[src/rtl/riscv_pkg.sv]
// Shared RISC-V decode definitions: opcodes, immediate-select codes,
// the ID/EX control bundle and the decode FSM states.
package riscv_pkg;

  localparam logic [6:0] OP_LOAD   = 7'b0000011;
  localparam logic [6:0] OP_STORE  = 7'b0100011;
  localparam logic [6:0] OP_BRANCH = 7'b1100011;
  localparam logic [6:0] OP_JAL    = 7'b1101111;
  localparam logic [6:0] OP_JALR   = 7'b1100111;
  localparam logic [6:0] OP_LUI    = 7'b0110111;
  localparam logic [6:0] OP_AUIPC  = 7'b0010111;
  localparam logic [6:0] OP_IMM    = 7'b0010011;
  localparam logic [6:0] OP_OP     = 7'b0110011;

  localparam logic [2:0] IMM_S = 3'b000;
  localparam logic [2:0] IMM_J = 3'b001;
  localparam logic [2:0] IMM_B = 3'b010;
  localparam logic [2:0] IMM_U = 3'b011;
  localparam logic [2:0] IMM_I = 3'b100;

  typedef struct packed {
    logic is_load;
    logic mem_write;
    logic reg_write;
    logic branch;
    logic jump;
  } ctrl_t;

  typedef enum logic {RUN = 1'b0, TRAP = 1'b1} state_e;

endpackage

[src/rtl/decode_comb.sv]
// Purely combinational opcode decoder: controls, imm_sel, legality and
// which source registers the instruction reads.
module decode_comb
  import riscv_pkg::*;
(
  input  logic [6:0] i_opcode,
  input  logic [4:0] i_rd,
  output ctrl_t      o_ctrl,
  output logic [2:0] o_imm_sel,
  output logic       o_legal,
  output logic       o_use_rs1,
  output logic       o_use_rs2
);

  logic w_wr;

  // Opcode classification; unknown opcodes fall through as illegal bubbles.
  always_comb begin
    o_ctrl    = '0;
    o_imm_sel = IMM_I;
    o_legal   = 1'b1;
    o_use_rs1 = 1'b1;
    o_use_rs2 = 1'b0;
    w_wr      = 1'b0;
    case (i_opcode)
      OP_LOAD:   begin o_ctrl.is_load = 1'b1; w_wr = 1'b1; end
      OP_STORE:  begin o_ctrl.mem_write = 1'b1; o_imm_sel = IMM_S; o_use_rs2 = 1'b1; end
      OP_BRANCH: begin o_ctrl.branch = 1'b1; o_imm_sel = IMM_B; o_use_rs2 = 1'b1; end
      OP_JAL:    begin o_ctrl.jump = 1'b1; o_imm_sel = IMM_J; o_use_rs1 = 1'b0; w_wr = 1'b1; end
      OP_JALR:   begin o_ctrl.jump = 1'b1; w_wr = 1'b1; end
      OP_LUI,
      OP_AUIPC:  begin o_imm_sel = IMM_U; o_use_rs1 = 1'b0; w_wr = 1'b1; end
      OP_IMM:    w_wr = 1'b1;
      OP_OP:     begin o_use_rs2 = 1'b1; w_wr = 1'b1; end
      default:   begin o_legal = 1'b0; o_use_rs1 = 1'b0; end
    endcase
    // Writes to x0 are architecturally discarded, so never flag them.
    o_ctrl.reg_write = w_wr && (i_rd != 5'd0);
  end

endmodule

[src/rtl/decode_ctrl.sv]
// Decode-stage controller: classifies IF instructions, owns the ID/EX
// slot, inserts load-use bubbles, handles flush and illegal-opcode trap.
module decode_ctrl
  import riscv_pkg::*;
#(
  parameter int XLEN  = 32,
  parameter int CNT_W = 16
) (
  input  logic             clk,
  input  logic             rst_n,
  input  logic             if_valid,
  input  logic [XLEN-1:0]  if_instr,
  input  logic [XLEN-1:0]  if_pc,
  output logic             if_ready,
  input  logic             flush_i,
  input  logic             ex_ready,
  output logic             id_valid,
  output logic [XLEN-1:0]  id_instr,
  output logic [XLEN-1:0]  id_pc,
  output logic [2:0]       imm_sel,
  output logic [4:0]       id_rd,
  output logic [4:0]       id_rs1,
  output logic [4:0]       id_rs2,
  output logic             id_is_load,
  output logic             id_mem_write,
  output logic             id_reg_write,
  output logic             id_branch,
  output logic             id_jump,
  output logic             id_illegal,
  output logic [CNT_W-1:0] stall_cnt
);

  state_e           r_state, w_next;
  logic             r_valid;
  logic [XLEN-1:0]  r_instr, r_pc;
  logic [2:0]       r_imm;
  logic [4:0]       r_rd, r_rs1, r_rs2;
  ctrl_t            r_ctrl;
  logic [CNT_W-1:0] r_cnt;

  ctrl_t            w_ctrl;
  logic [2:0]       w_imm;
  logic             w_legal, w_use_rs1, w_use_rs2;
  logic             w_adv, w_hazard, w_if_ready, w_accept, w_load, w_trap;
  logic [4:0]       w_rs1, w_rs2;

  decode_comb u_dec (
    .i_opcode  (if_instr[6:0]),
    .i_rd      (if_instr[11:7]),
    .o_ctrl    (w_ctrl),
    .o_imm_sel (w_imm),
    .o_legal   (w_legal),
    .o_use_rs1 (w_use_rs1),
    .o_use_rs2 (w_use_rs2)
  );

  assign w_rs1 = if_instr[19:15];
  assign w_rs2 = if_instr[24:20];

  // Hazard only looks at the slot and if_instr; flush_i never reaches if_ready.
  assign w_adv      = !r_valid || ex_ready;
  assign w_hazard   = r_valid && r_ctrl.is_load && (r_rd != 5'd0) &&
                      ((w_use_rs1 && (w_rs1 == r_rd)) || (w_use_rs2 && (w_rs2 == r_rd)));
  assign w_if_ready = w_adv && !w_hazard && (r_state == RUN);
  // A flush discards whatever IF hands over in the same cycle, illegal or not.
  assign w_accept   = if_valid && w_if_ready && !flush_i;
  assign w_load     = w_accept && w_legal;
  assign w_trap     = w_accept && !w_legal;

  // FSM state register.
  always_ff @(posedge clk or negedge rst_n) begin
    if (!rst_n) r_state <= RUN;
    else        r_state <= w_next;
  end

  // Next state: TRAP is terminal until reset.
  always_comb begin
    w_next = r_state;
    if (r_state == RUN && w_trap) w_next = TRAP;
  end

  // ID/EX slot: flush forces a bubble even when EX is not consuming.
  always_ff @(posedge clk or negedge rst_n) begin
    if (!rst_n) begin
      r_valid <= 1'b0;
      r_ctrl  <= '0;
      r_imm   <= IMM_I;
      r_instr <= '0;
      r_pc    <= '0;
      r_rd    <= '0;
      r_rs1   <= '0;
      r_rs2   <= '0;
    end else if (flush_i || w_adv) begin
      if (w_load) begin
        r_valid <= 1'b1;
        r_ctrl  <= w_ctrl;
        r_imm   <= w_imm;
        r_instr <= if_instr;
        r_pc    <= if_pc;
        r_rd    <= if_instr[11:7];
        r_rs1   <= w_rs1;
        r_rs2   <= w_rs2;
      end else begin
        r_valid <= 1'b0;
        r_ctrl  <= '0;
        r_imm   <= IMM_I;
      end
    end
  end

  // Saturating count of load-use bubbles actually inserted.
  always_ff @(posedge clk or negedge rst_n) begin
    if (!rst_n)
      r_cnt <= '0;
    else if (w_adv && !flush_i && w_hazard && (r_cnt != {CNT_W{1'b1}}))
      r_cnt <= r_cnt + CNT_W'(1);
  end

  assign if_ready     = w_if_ready;
  assign id_valid     = r_valid;
  assign id_instr     = r_instr;
  assign id_pc        = r_pc;
  assign imm_sel      = r_imm;
  assign id_rd        = r_rd;
  assign id_rs1       = r_rs1;
  assign id_rs2       = r_rs2;
  assign id_is_load   = r_ctrl.is_load;
  assign id_mem_write = r_ctrl.mem_write;
  assign id_reg_write = r_ctrl.reg_write;
  assign id_branch    = r_ctrl.branch;
  assign id_jump      = r_ctrl.jump;
  assign id_illegal   = (r_state == TRAP);
  assign stall_cnt    = r_cnt;

endmodule

[config.mk]
export PLATFORM = ihp-sg13g2
export DESIGN_NAME = decode_ctrl
export DESIGN_NICKNAME = d
export VERILOG_FILES = /design/src/rtl/riscv_pkg.sv /design/src/rtl/decode_comb.sv /design/src/rtl/decode_ctrl.sv
export SDC_FILE = /design/constraint.sdc
export NUM_CORES = 1
export LEC_CHECK = 0
export ABC_AREA = 1
export ABC_CLOCK_PERIOD_IN_PS = 2800
export BUFFER_PORTS_ARGS = -buffer_cell sg13g2_buf_4
export CAP_MARGIN = 20
export CORE_UTILIZATION = 30
export CTS_CLUSTER_DIAMETER = 50
export DETAILED_ROUTE_END_ITERATION = 6
export RECOVER_POWER = 50
export SYNTH_ARGS = -nofsm -noshare
export SYNTH_HDL_FRONTEND = slang
export SYNTH_SLANG_ARGS = --single-unit
[constraint.sdc]
create_clock -name clk -period 2.8 [get_ports clk]
set_clock_uncertainty 0.2 [all_clocks]
set_input_delay 0.28 -clock clk [delete_from_list [all_inputs] [get_ports clk]]
set_output_delay 0.28 -clock clk [all_outputs]
set_load 0.02 [all_outputs]
==> results.sh <==
export IMPL_cts_setup_buffers=0
export IMPL_grt_usage=0.06875
export IMPL_synth_nets=436
export IMPL_reg2reg_depth=12
export IMPL_dieArea_sq_um=36680
export IMPL_crit_path_start_kind="primary input"
export IMPL_arrival_ps=2390
export IMPL_core_area_sq_um=24180
export IMPL_synth_cell_types=28
export IMPL_p_leak_nw=923.4
export IMPL_gp_congestion=0.5482
export IMPL_rows=41
export IMPL_yosysTopAreaCell="dfrbpq_1"
export IMPL_period_needed_ps=2416
export IMPL_hold_depth=3
export IMPL_finalPower_mw=3.749
export IMPL_worstSetupEndpointType="register"
export IMPL_drtAntennaViolNets=0
export IMPL_wl_um=18110
export IMPL_hold_viol=0
export IMPL_antenna_cells=0
export IMPL_relSlewSlack=0.8725
export IMPL_avgSynthCellArea_sq_um=20.03
export IMPL_io_pins=175
export IMPL_viasPerCell=5.401
export IMPL_clkTransAtPathRegs_ps=30
export IMPL_syn_inst=367
export IMPL_crit_type="in2reg"
export IMPL_crit_required_ps=2780
export IMPL_drive_above_1_share=0.1521
export IMPL_cts_buffers=17
export IMPL_worst_pin_slew_ps=319.8
export IMPL_ir_drop_uv=2637
export IMPL_hpwl_um=13780
export IMPL_layout_core_utilization=0.4491
export IMPL_cts_htree_levels=4
export IMPL_route_detailed_drc=0
export IMPL_hold_class="in2reg"
export IMPL_nWellTaps=0
export IMPL_gr_total_overflow=0
export IMPL_grt_max_degree=17
export IMPL_crit_fanout=8
export IMPL_grt_pass1_vias=3752
export IMPL_syn_area_sq_um=7350
export IMPL_tns_ps=0
export IMPL_fin_crit_sh=0.8629
export IMPL_timing_fmax_mhz=413.9
export IMPL_p_per_area_nw_per_um2=345.3
export IMPL_rsz0062_at_grt="false"
export IMPL_cts_repair_resized=0
export IMPL_nets=696
export IMPL_clk_path_buf_depth=2
export IMPL_yosys_top_cells_area="dfrbpq_1 60%, mux2_1 13%, nand2_1 6.1%"
export IMPL_cts_tree="done"
export IMPL_die_w_um=191.5
export IMPL_drv_slew=0
export IMPL_seq_area_frac_synth=0.5999
export IMPL_finalSetupViolations=0
export IMPL_status="finished with violations"
export IMPL_violations="fanout limit"
export IMPL_ctsRootBufferMaster="buf_8"
export IMPL_dieHeight_um=191.5
export IMPL_wl_per_cell_um=28.69
export IMPL_synth_top_area_share=0.5999
export IMPL_start_util=0.3040
export IMPL_grt_pass1_wl_um=27850
export IMPL_clock_sinks=90
export IMPL_num_vias=3408
export IMPL_maxCapViolations=0
export IMPL_hold_ws_ps=20.22
export IMPL_drt_iter0_drc=147
export IMPL_area_growth_pct=47.72
export IMPL_portBuffers=174
export IMPL_antenna_found_initial=0
export IMPL_drv_fanout=1
export IMPL_clk_latency_ps=300
export IMPL_synth_seq_cells=90
export IMPL_drt_first_pass_iters=4
export IMPL_yosys_warnings=1
==> flip-flops by register name (all words and copies together), names as in the netlist, 3 cells and up <==
signal	flops
id_pc	32
stall_cnt	16
id_instr	32
imm_sel	3
==> cell usage in the layout, fill, tap and decap left out, drive strengths merged <==
cell         instances
xnor2                9
o21ai               16
and3                 1
a221oi               1
nand2               64
nor2                13
dlygate4sd3         61
nand3b               1
nand2b               3
nand3               22
xor2                 7
a21o                 1
or2                  1
buf                225
a21oi                5
inv                 34
nor3                11
nand4                4
mux2                52
and2                 2
nor4                 4
nor2b                4
dfrbpq              90
==> worst paths after layout <==
path	from	endpoint	slack (ps)
worst max-delay path	if_instr[2]	id_pc[27]	380
worst min-delay path	if_instr[4]	id_instr[4]	20
worst min register to register	id_instr[0]	id_instr[0]	80
worst max register to register	stall_cnt[1]	stall_cnt[7]	530
max in group asynchronous	rst_n	id_pc[22]	1170
min in group asynchronous	rst_n	imm_sel[2]	470
==> power breakdown <==
group,internal [mW],total (mW),switching [mW]
registers,1.95,2.02,0.0637
logic,0.232,0.478,0.246
clock network,0.861,1.25,0.393
total,3.04,3.75,0.703
==> per-stage QoR <==
step / instance area [sq um] / std cells / worst slack [ps]
final: 10860 / 631 / 383.9
after floorplan: 7350 / 367 / 952.5
after global routing: 10860 / 631 / 184.4
after global placement: 9834 / 547 / 560.6
after CTS: 11610 / 631 / 410.0
after detailed placement: 9834 / 547 / 438.2
==> area by class of cell <==
| type | count | area [sq um] |
|---|---|---|
| Multi-Input combinational cell | 221 | 2489 |
| Inverter | 28 | 152.4 |
| Sequential cell | 90 | 4409 |
| Timing Repair Buffer | 269 | 3025 |
| Fill cell | 1397 | 13320 |
| Clock inverter | 6 | 32.66 |
| Clock buffer | 17 | 749.3 |
==> synthesized netlist by cell type, drive strengths merged <==
master	instances
mux2	52
dfrbpq	90
nand2b	3
nand4	4
nand2	64
and3	1
or2	1
a21o	1
nand3b	1
a21oi	5
inv	28
a221oi	1
nor2	13
xor2	7
buf	28
nand3	22
nor4	4
nor2b	4
nor3	11
o21ai	16
xnor2	9
and2	2
==> kinds of logic (layout without fill, tap and decap cells) <==
| group | Yosys count | after routing | share of synthesized area |
|---|---|---|---|
| and+or+nand+nor | 130 | 130 | 0.1491 |
| DFF | 90 | 90 | 0.5999 |
| buffers and inverters | 56 | 320 | 0.06147 |
| muxes | 52 | 52 | 0.1284 |
| AOI/OAI and AO/OA | 23 | 23 | 0.02962 |
| xor gates and xnor gates | 16 | 16 | 0.03160 |
==> per-layer routing <==
layer   track usage  wire length, um  vias up
Metal1            -                -     1801
Metal2       0.1722            10020     1569
Metal3       0.1093             7849       38
Metal4            0              237        0
Metal5            0                0        -
==> worst max-delay path: stages <==
cell           delay, ps
dlygate4sd3_1        370
buf_4                 80
inv_1                 60
nand4_1              200
nor2_1               200
nor2_1                70
nand2_1               40
nand2_1               60
nand2_1               50
a21oi_1               80
nand2_1               90
inv_1                110
nand2b_2             130
buf_2                140
buf_1                220
mux2_1               210
==> timing repair <==
| action | in CTS | in global routing |
|---|---|---|
| setup endpoints to repair | 0 | 0 |
| hold endpoints to repair | 62 | 0 |
| hold buffers | 61 | 0 |
(Power assumes the default switching activity.)
